`src/rtl/uart_tx_periph.sv`:
```
// Memory-mapped 8N1 UART transmitter: register window decode, TX byte FIFO,
// programmable baud divisor and a start/data/stop serialiser.
module uart_tx_periph #(
  parameter logic [31:0] BASE_ADDR   = 32'h0001_0000,
  parameter int unsigned FIFO_DEPTH  = 4,
  parameter logic [15:0] DEFAULT_DIV = 16'd434
) (
  input  logic        clk,
  input  logic        i_reset,
  input  logic [31:0] i_bus_address,
  input  logic [31:0] i_bus_wr_data,
  input  logic        i_bus_wr_enable,
  input  logic [2:0]  i_bus_write_length,
  output logic [31:0] o_bus_read_data,
  output logic        o_sel,
  output logic        o_tx
);

  localparam int unsigned AW      = $clog2(FIFO_DEPTH);
  localparam logic [4:0]  DEPTH_C = 5'(FIFO_DEPTH);

  typedef enum logic [1:0] {IDLE, START, DATA, STOP} state_t;

  state_t      state_q, state_d;
  logic [15:0] cnt_q, cnt_d;
  logic [15:0] per_q, per_d;
  logic [2:0]  idx_q, idx_d;
  logic [7:0]  sh_q, sh_d;
  logic        tx_q, tx_d;
  logic        pop;
  logic        bit_end;

  logic [3:0]  offset;
  logic        wr_acc, push, div_wr;
  logic [15:0] div_q, div_raw, div_new;

  logic [7:0]    mem [FIFO_DEPTH];
  logic [AW-1:0] wr_ptr, rd_ptr;
  logic [4:0]    count;
  logic          full, empty;
  logic [7:0]    head;

  logic unused_wdata;
  assign unused_wdata = ^i_bus_wr_data[31:16];

  // Bus decode
  assign offset = i_bus_address[3:0];
  assign o_sel  = (i_bus_address[31:4] == BASE_ADDR[31:4]);
  assign wr_acc = o_sel && i_bus_wr_enable;
  assign div_wr = wr_acc && (offset == 4'h8);

  // FIFO; full is judged on the pre-edge count so a push while full is lost
  assign full  = (count == DEPTH_C);
  assign empty = (count == 5'd0);
  assign push  = wr_acc && (offset == 4'h0) && !full;
  assign head  = mem[rd_ptr];

  always_ff @(posedge clk) begin
    if (push) mem[wr_ptr] <= i_bus_wr_data[7:0];
  end

  always_ff @(posedge clk or negedge i_reset) begin
    if (!i_reset) begin
      wr_ptr <= '0;
      rd_ptr <= '0;
      count  <= '0;
    end else begin
      if (push) wr_ptr <= wr_ptr + 1'b1;
      if (pop)  rd_ptr <= rd_ptr + 1'b1;
      case ({push, pop})
        2'b10:   count <= count + 5'd1;
        2'b01:   count <= count - 5'd1;
        default: count <= count;
      endcase
    end
  end

  // Divisor register; a zero result is clamped to one
  assign div_raw = (i_bus_write_length == 3'd1) ? {div_q[15:8], i_bus_wr_data[7:0]}
                                                : i_bus_wr_data[15:0];
  assign div_new = (div_raw == 16'd0) ? 16'd1 : div_raw;

  always_ff @(posedge clk or negedge i_reset) begin
    if (!i_reset) div_q <= DEFAULT_DIV;
    else if (div_wr) div_q <= div_new;
  end

  // Serialiser
  assign bit_end = (cnt_q == 16'd1);

  always_comb begin
    state_d = state_q;
    cnt_d   = cnt_q;
    per_d   = per_q;
    idx_d   = idx_q;
    sh_d    = sh_q;
    tx_d    = tx_q;
    pop     = 1'b0;
    case (state_q)
      IDLE: begin
        tx_d = 1'b1;
        if (!empty) begin
          pop     = 1'b1;
          sh_d    = head;
          per_d   = div_q;
          cnt_d   = div_q;
          tx_d    = 1'b0;
          state_d = START;
        end
      end
      START: begin
        if (bit_end) begin
          cnt_d   = per_q;
          idx_d   = 3'd0;
          tx_d    = sh_q[0];
          state_d = DATA;
        end else begin
          cnt_d = cnt_q - 16'd1;
        end
      end
      DATA: begin
        if (bit_end) begin
          cnt_d = per_q;
          idx_d = idx_q + 3'd1;
          if (idx_q == 3'd7) begin
            tx_d    = 1'b1;
            state_d = STOP;
          end else begin
            sh_d = {1'b0, sh_q[7:1]};
            tx_d = sh_q[1];
          end
        end else begin
          cnt_d = cnt_q - 16'd1;
        end
      end
      STOP: begin
        if (bit_end) begin
          // Back-to-back frames: reload directly into START with no idle bit
          if (!empty) begin
            pop     = 1'b1;
            sh_d    = head;
            per_d   = div_q;
            cnt_d   = div_q;
            tx_d    = 1'b0;
            state_d = START;
          end else begin
            tx_d    = 1'b1;
            state_d = IDLE;
          end
        end else begin
          cnt_d = cnt_q - 16'd1;
        end
      end
      default: state_d = IDLE;
    endcase
  end

  always_ff @(posedge clk or negedge i_reset) begin
    if (!i_reset) begin
      state_q <= IDLE;
      cnt_q   <= '0;
      per_q   <= '0;
      idx_q   <= '0;
      sh_q    <= '0;
      tx_q    <= 1'b1;
    end else begin
      state_q <= state_d;
      cnt_q   <= cnt_d;
      per_q   <= per_d;
      idx_q   <= idx_d;
      sh_q    <= sh_d;
      tx_q    <= tx_d;
    end
  end

  assign o_tx = tx_q;

  // Register read mux
  always_comb begin
    o_bus_read_data = '0;
    if (o_sel) begin
      case (offset)
        4'h4:    o_bus_read_data = {23'd0, count, 1'b0, empty, full, (state_q != IDLE)};
        4'h8:    o_bus_read_data = {16'd0, div_q};
        default: o_bus_read_data = '0;
      endcase
    end
  end

endmodule

```
`config.mk`:
```
export PLATFORM = ihp-sg13g2
export DESIGN_NAME = uart_tx_periph
export DESIGN_NICKNAME = d
export VERILOG_FILES = /design/src/rtl/uart_tx_periph.sv
export SDC_FILE = /design/constraint.sdc
export NUM_CORES = 1
export LEC_CHECK = 0
export ABC_AREA = 1
export ABC_CLOCK_PERIOD_IN_PS = 1700
export BUFFER_PORTS_ARGS = -buffer_cell sg13g2_buf_4
export CORE_MARGIN = 35
export CORE_UTILIZATION = 54
export CTS_CLUSTER_DIAMETER = 100
export DETAILED_ROUTE_END_ITERATION = 8
export HOLD_SLACK_MARGIN = 0.15
export PLACE_DENSITY = 0.79
export SLEW_MARGIN = 0
export SYNTH_ARGS = -nofsm -noshare
export SYNTH_HDL_FRONTEND = slang
export SYNTH_SLANG_ARGS = --single-unit
```
`constraint.sdc`:
```
create_clock -name clk -period 1.7 [get_ports clk]
set_clock_uncertainty 0.05 [all_clocks]
set_input_delay 0.255 -clock clk [delete_from_list [all_inputs] [get_ports clk]]
set_output_delay 0.255 -clock clk [all_outputs]
set_load 0.005 [all_outputs]
```
==> impl_metrics.tcl, run 1 <==
set metrics [dict create \
    outcome "complete, but fails checks" \
    violations "max-fanout violations" \
    synth_top_area_frac 0.496 \
    portBuffers 71 \
    gp_congestion 0.586 \
    synth_common_cells "o21ai_1, dfrbpq_1, nand2_1" \
    crit_path_max_fanout 8 \
    synth_area_mm2 0.0102 \
    die_area_mm2 0.0429 \
    route.detailed.drc 0 \
    path_delay_family "simple AND/OR/NAND/NOR gates" \
    wl_metal3_um 9610 \
    numCtsBuffers 17 \
    synth.distinct_cells 33 \
    rows 35 \
    rsz0062_at_grt "false" \
    drive_gt1_frac 0.173 \
    fin_crit_sh 0.915 \
    die_height_um 207 \
    fillCellCount 855 \
    antenna_found_initial 0 \
    route.metal4.wl_um 651 \
    grtUsageTotal 0.0664 \
    p_int_mw 4.10 \
    grt-ovfl-total 0 \
    grt_max_degree 17 \
    viasPerCell 5.88 \
    timing.max_cap.violations 0 \
    ys_warn_count 1 \
    cts_tree "done" \
    worstPathCellList "nor2_1 -> nand2_1 -> nor2_2 -> a22oi_1 -> nor2_1 -> buf_4" \
    metal2_length_um 11400 \
    switching_share 0.150 \
    utilization 0.681 \
    relSlewSlack 0.870 \
    yosys.area.top_type "dfrbpq_1" \
    insertion_delay_ns 0.34 \
    hold_class "primary input to flip-flop" \
    post_dp_cell_area_mm2 0.0116 \
    timing.fmax_mhz 643 \
    ios 104 \
    ant_nets 0 \
    drt_first_pass_iters 4 \
    tapcell.inserted 0 \
    regArea_mm2 0.00505 \
    clockBufferDepth 2 \
    end_kind "output port" \
    yosys_most_used_dff "dfrbpq_1" \
    grt_pass1_vias 4998 \
    slowest_stage "nor2_2" \
    dp.cells 828 \
    syn_area_per_cell_um2 14.6 \
    syn_to_final_growth_pct 21.1 \
    ys_ff_latch 103 \
    path_clk_slew_ns 0.04 \
    core_region_area_mm2 0.0181 \
    wl_um 21700 \
    worstMarginPinSlew_ns 0.326 \
    p_leak_nw 442 \
    drv_slew 0 \
    synth_seq_area_share 0.496 \
    critPathBufInv 1 \
    fin_setup_tns_ns 0 \
    cellPowerDensity_mw_per_mm2 392 \
    cp.depth 6 \
    grt_pass1_wl_um 33100 \
    synth_most_common_cell "o21ai_1" \
    hold_viol_final 0 \
    power_frac_seq 0.678 \
    hold_depth 4 \
    critPathArrivalTime_ns 1.25 \
    period_minus_slack_ns 1.55 \
    cts_sinks 103 \
    fin_cells 872 \
    place.detailed.hpwl_um 17500 \
    worst_ir_drop_vdd_v 0.0250 \
    r2r_cells 11 \
    h-tree-depth 4 \
    vias 5127 \
    p_comb_frac 0.050 \
    power_frac_clock 0.272 \
    required_ns 1.39 \
    synth_area_leaders "dfrbpq_1, o21ai_1, nand2_1" \
    nets 935 \
    routedWlPerCell_um 24.9 \
    preCtsSetupSlack_ns 0.0555 \
    multi_input_area_mm2 0.00420 \
    cpPeakStageDelay_ns 0.22 \
    syn_inst 696 \
    fin_area_mm2 0.0123 \
    setup_violations 0 \
    drv_fanout 1 \
    switchingPower_mw 0.726 \
    die_x_um 207 \
    first_iter_violations 279 \
    critPathLaunchType "flip-flop" \
    crit_path_frequent_cell "nor2_1" \
    n_antenna_cell 0 \
    setup_slack_ns 0.145 \
    start_util 0.562 \
    worstSetupPathType "flip-flop to output port" \
    cts_root_buffer "buf_4" \
]
==> tightest hold or removal path, stage by stage <==
cell      delay [ns]
buf_4           0.06
nand2b_1        0.08
o21ai_1         0.06
o21ai_1         0.07
==> power by group through the flow <==
stage	Sequential (mW)	Clock (mW)	Combinational, mW
floorplan	3.31	0	0.0950
global placement	3.31	0	0.200
detailed placement	3.31	0	0.207
CTS	3.28	1.33	0.231
global route	3.28	1.42	0.262
finish	3.28	1.31	0.240
==> sequential cells by signal (all words and copies together) (netlist names) <==
name and flops:
mem 32, cnt_q 16, div_q 16, per_q 16
sh_q 8, count 5, idx_q 3, rd_ptr 2
state_q 2, wr_ptr 2, o_tx 1
==> area by class of cell <==
class                           count  area share
Multi-Input combinational cell    455       0.341
Inverter                           87      0.0390
Sequential cell                   103       0.410
Clock inverter                      9     0.00398
Timing Repair Buffer              153       0.147
Tie cell                           48      0.0283
Clock buffer                       17      0.0318
==> cells in the final DEF (no fill, tap or decap) <==
cell,synthesis,final
inv_2,4,4
nor4_1,4,4
nand2_2,19,19
dlygate4sd3_1,0,16
inv_1,83,92
tiehi,1,32
buf_2,10,6
and3_1,4,4
a21oi_1,31,31
nand2b_1,12,12
xor2_1,3,3
xnor2_1,8,8
nand3_1,32,32
nand2_1,99,99
a21o_1,6,6
nor2b_2,1,1
nand4_1,8,8
a221oi_1,4,4
and2_1,2,2
mux2_1,3,3
tielo,1,16
nand3b_1,5,5
a21oi_2,2,2
nor3_2,1,1
buf_8,3,17
a22oi_1,18,18
buf_1,35,58
nor2b_1,6,6
nor2_1,41,41
nor3_1,10,10
o21ai_1,108,108
dfrbpq_1,103,103
nor2_2,28,28
buf_4,1,73
==> repair_timing <==
item | CTS | global route
hold buffers | 15 | 1
setup buffers | 0 | 2
hold endpoints to repair | 44 | 1
gates resized for setup | 0 | 1
endpoints found under the setup margin | 0 | 6
==> routing by layer <==
layer / vias up / share of wire / GRT usage
Metal1: 2638 / - / -
Metal2: 2348 / 0.53 / 0.164
Metal3: 137 / 0.44 / 0.107
Metal4: 4 / 0.030 / 0.000818
Metal5: - / 0.0015 / 0
==> logic make-up (layout without fill, tap and decap cells) <==
family,Yosys count,count (layout),share of synthesized area
compound gates,169,169,0.159
xor+xnor,11,11,0.0157
mux,3,3,0.00535
other cells,2,48,0.00143
buf+inv,136,266,0.0896
flops,103,103,0.496
simple gates,272,272,0.232
==> stage by stage <==
step / hold WS, ns / power, mW
floorplan: 0.216 / 3.41
global placement: 0.227 / 3.51
detailed placement: 0.232 / 3.52
CTS: 0.151 / 4.84
global route: 0.163 / 4.96
finish: 0.181 / 4.83
==> worst paths after layout <==
path                            slack (ns)                   from                     end
min in group asynchronous             0.45                i_reset    count[0]$_DFFE_PN0P_
worst max register to register        0.15   count[4]$_DFFE_PN0P_    count[2]$_DFFE_PN0P_
worst min-delay path                  0.18      i_bus_wr_data[10]   div_q[10]$_DFFE_PN0P_
worst min register to register        0.24  div_q[13]$_DFFE_PN0P_   div_q[13]$_DFFE_PN0P_
worst max-delay path                  0.15   count[4]$_DFFE_PN0P_      o_bus_read_data[2]
max in group asynchronous             0.63                i_reset  state_q[1]$_DFFE_PN0P_
No activity file was read; power rests on OpenSTA's default activity.
==> inputs of run 2 (changes only) <==
--- a/config.mk
+++ b/config.mk
@@ -6,14 +6,14 @@
 export NUM_CORES = 1
 export LEC_CHECK = 0
 export ABC_AREA = 1
-export ABC_CLOCK_PERIOD_IN_PS = 1700
+export ABC_CLOCK_PERIOD_IN_PS = 1300
 export BUFFER_PORTS_ARGS = -buffer_cell sg13g2_buf_4
 export CORE_MARGIN = 35
-export CORE_UTILIZATION = 54
+export CORE_UTILIZATION = 51
 export CTS_CLUSTER_DIAMETER = 100
 export DETAILED_ROUTE_END_ITERATION = 8
 export HOLD_SLACK_MARGIN = 0.15
-export PLACE_DENSITY = 0.79
+export PLACE_DENSITY = 0.78
 export SLEW_MARGIN = 0
 export SYNTH_ARGS = -nofsm -noshare
 export SYNTH_HDL_FRONTEND = slang
==> constraint.sdc (replaced) <==
create_clock -name clk -period 1.3 [get_ports clk]
set_clock_uncertainty 0.05 [all_clocks]
set_input_delay 0.195 -clock clk [delete_from_list [all_inputs] [get_ports clk]]
set_output_delay 0.195 -clock clk [all_outputs]
set_load 0.005 [all_outputs]
==> run 2 against run 1 <==
  * The flow finishes with violations (max-fanout violations, negative setup slack)
  * Hold slack lost 0.0084 ns
  * Final cell count grew 13%
  * First-iteration DRC count grew 31%
  * Largest power group unchanged
  * Worst setup slack lost 0.38 ns
  * Die area grew 3.9%
  * Sequential cell count is the same
  * Critical path depth grew 7
  * Utilization grew 6.6 points
  * Via count grew 15%
==> impl_metrics.tcl, run 2 (synthesized netlist as in run 1, its figures left out) <==
set metrics [dict create \
    outcome "complete, but fails checks" \
    violations "max-fanout violations, negative setup slack" \
    period_minus_slack_ns 1.54 \
    rows 36 \
    grt_max_degree 17 \
    crit_path_frequent_cell "nand2_2" \
    nets 1047 \
    largest_reg_flops 32 \
    cts_tree "done" \
    insertion_delay_ns 0.30 \
    portBuffers 71 \
    viasPerCell 6.00 \
    dp.cells 914 \
    worstSetupPathType "flip-flop to flip-flop" \
    slowest_stage "dfrbpq_1" \
    path_clk_slew_ns 0.03 \
    relSlewSlack 0.913 \
    cellPowerDensity_mw_per_mm2 521 \
    fin_cells 984 \
    fillCellCount 783 \
    cts_root_buffer "buf_8" \
    worstMarginPinSlew_ns 0.219 \
    cts_sinks 103 \
    cpPeakStageDelay_ns 0.18 \
    p_leak_nw 434 \
    hold_slack_ns 0.172 \
    antenna_found_initial 0 \
    first_iter_violations 366 \
    routedWlPerCell_um 26.5 \
    mostFrequentLayoutCells "buf_1, o21ai_1, dfrbpq_1, inv_1, buf_4" \
    grt_pass1_wl_um 37600 \
    tapcell.inserted 0 \
    preCtsSetupSlack_ns -0.192 \
    h-tree-depth 4 \
    syn_to_final_growth_pct 41.0 \
    gp_congestion 0.588 \
    vias 5906 \
    setup_violations 65 \
    die_height_um 211 \
    timing.max_cap.violations 0 \
    place.detailed.hpwl_um 18800 \
    drt_first_pass_iters 5 \
    fin_crit_sh 1.18 \
    hold_viol_final 0 \
    worst_ir_drop_vdd_v 0.00499 \
    regMostFlops "mem" \
    setup_slack_ns -0.239 \
    critPathBufInv 0 \
    grtUsageTotal 0.0720 \
    die_area_mm2 0.0446 \
    final_common_cell "buf_1" \
    n_antenna_cell 0 \
    critPathArrivalTime_ns 1.68 \
    drive_gt1_frac 0.269 \
    crit_path_max_fanout 6 \
    grt_pass1_vias 5674 \
    rsz0062_at_grt "true" \
    path_delay_family "simple AND/OR/NAND/NOR gates" \
    end_kind "flip-flop" \
    required_ns 1.44 \
    route.detailed.drc 0 \
    wl_um 26100 \
    drv_fanout 1 \
    start_util 0.530 \
    clockBufferDepth 2 \
    numCtsBuffers 17 \
    ios 104 \
    die_x_um 211 \
    hold_class "primary input to flip-flop" \
    drv_slew 0 \
    critPathLaunchType "flip-flop" \
    grt-ovfl-total 0 \
    core_region_area_mm2 0.0192 \
    ant_nets 0 \
    worstPathCellList "nor2_1 -> nand2_1 -> nor2_2 -> nand3_1 -> a21oi_2 -> nand2_2 -> nor2_2 -> a21oi_2 -> nand2_2 -> nand3_1 -> nand2_2 -> nand2_2 -> nand2_2" \
    timing.fmax_mhz 650 \
]
-- run 2: cell type report --
type / count / area [µm²] / area share
Clock buffer: 17 / 749 / 0.0523
Clock inverter: 9 / 49.0 / 0.00342
Tie cell: 48 / 348 / 0.0243
Inverter: 87 / 506 / 0.0353
Multi-Input combinational cell: 455 / 4400 / 0.307
Timing Repair Buffer: 265 / 3240 / 0.226
Sequential cell: 103 / 5050 / 0.352
-- run 2: worst register-to-register path, stage by stage, from the launching register on --
cell and delay (ns):
dfrbpq_1 0.18, nor2_1 0.09, nand2_1 0.08, nor2_2 0.06
nand3_1 0.17, a21oi_2 0.17, nand2_2 0.16, nor2_2 0.11
a21oi_2 0.07, nand2_2 0.07, nand3_1 0.09, nand2_2 0.06
nand2_2 0.05, nand2_2 0.03
-- run 2: final timing paths --
check / start / end / slack, ns / cells past startpoint
hold reg to reg: div_q[11]$_DFFE_PN0P_ / div_q[11]$_DFFE_PN0P_ / 0.24 / 2
setup reg to reg: cnt_q[9]$_DFF_PN0_ / count[3]$_DFFE_PN0P_ / -0.24 / 13
min in group asynchronous: i_reset / div_q[3]$_DFFE_PN0P_ / 0.44 / 2
hold / removal: i_bus_wr_enable / div_q[14]$_DFFE_PN0P_ / 0.17 / 4
max in group asynchronous: i_reset / div_q[4]$_DFFE_PN1P_ / 0.38 / 4
setup / recovery: cnt_q[9]$_DFF_PN0_ / count[3]$_DFFE_PN0P_ / -0.24 / 13
-- run 2: power breakdown --
group	internal, mW	switching (mW)
registers	4.27	0.0124
clock network	1.86	0.942
logic	0.190	0.196
total	6.33	1.15
-- run 2: repair_timing --
action / 4_1_cts / 5_1_grt
gates resized for setup: 46 / 78
hold buffers: 17 / 0
setup buffers: 20 / 11
pin swaps: 10 / 22
endpoints found under the hold margin: 52 / 0
endpoints found under the setup margin: 65 / 97
-- run 2: per-layer routing --
layer,GRT usage,vias up,wire length (µm)
Metal1,-,2875,-
Metal2,0.185,2734,13600
Metal3,0.108,293,10400
Metal4,0.00336,4,2010
Metal5,0,-,84
-- run 2: metrics by stage --
step / TNS, ns / power [mW] / instance area (µm²) / utilization
4_1_cts: -1.71 / 7.48 / 13800 / 0.718
6_report: -4.29 / 7.48 / 14300 / 0.747
2_1_floorplan: -0.0979 / 4.45 / 10500 / -
5_1_grt: -11.14 / 7.65 / 14300 / 0.747
3_3_place_gp: -4.10 / 4.63 / 12400 / 0.645
3_5_place_dp: -7.09 / 4.65 / 12400 / 0.645
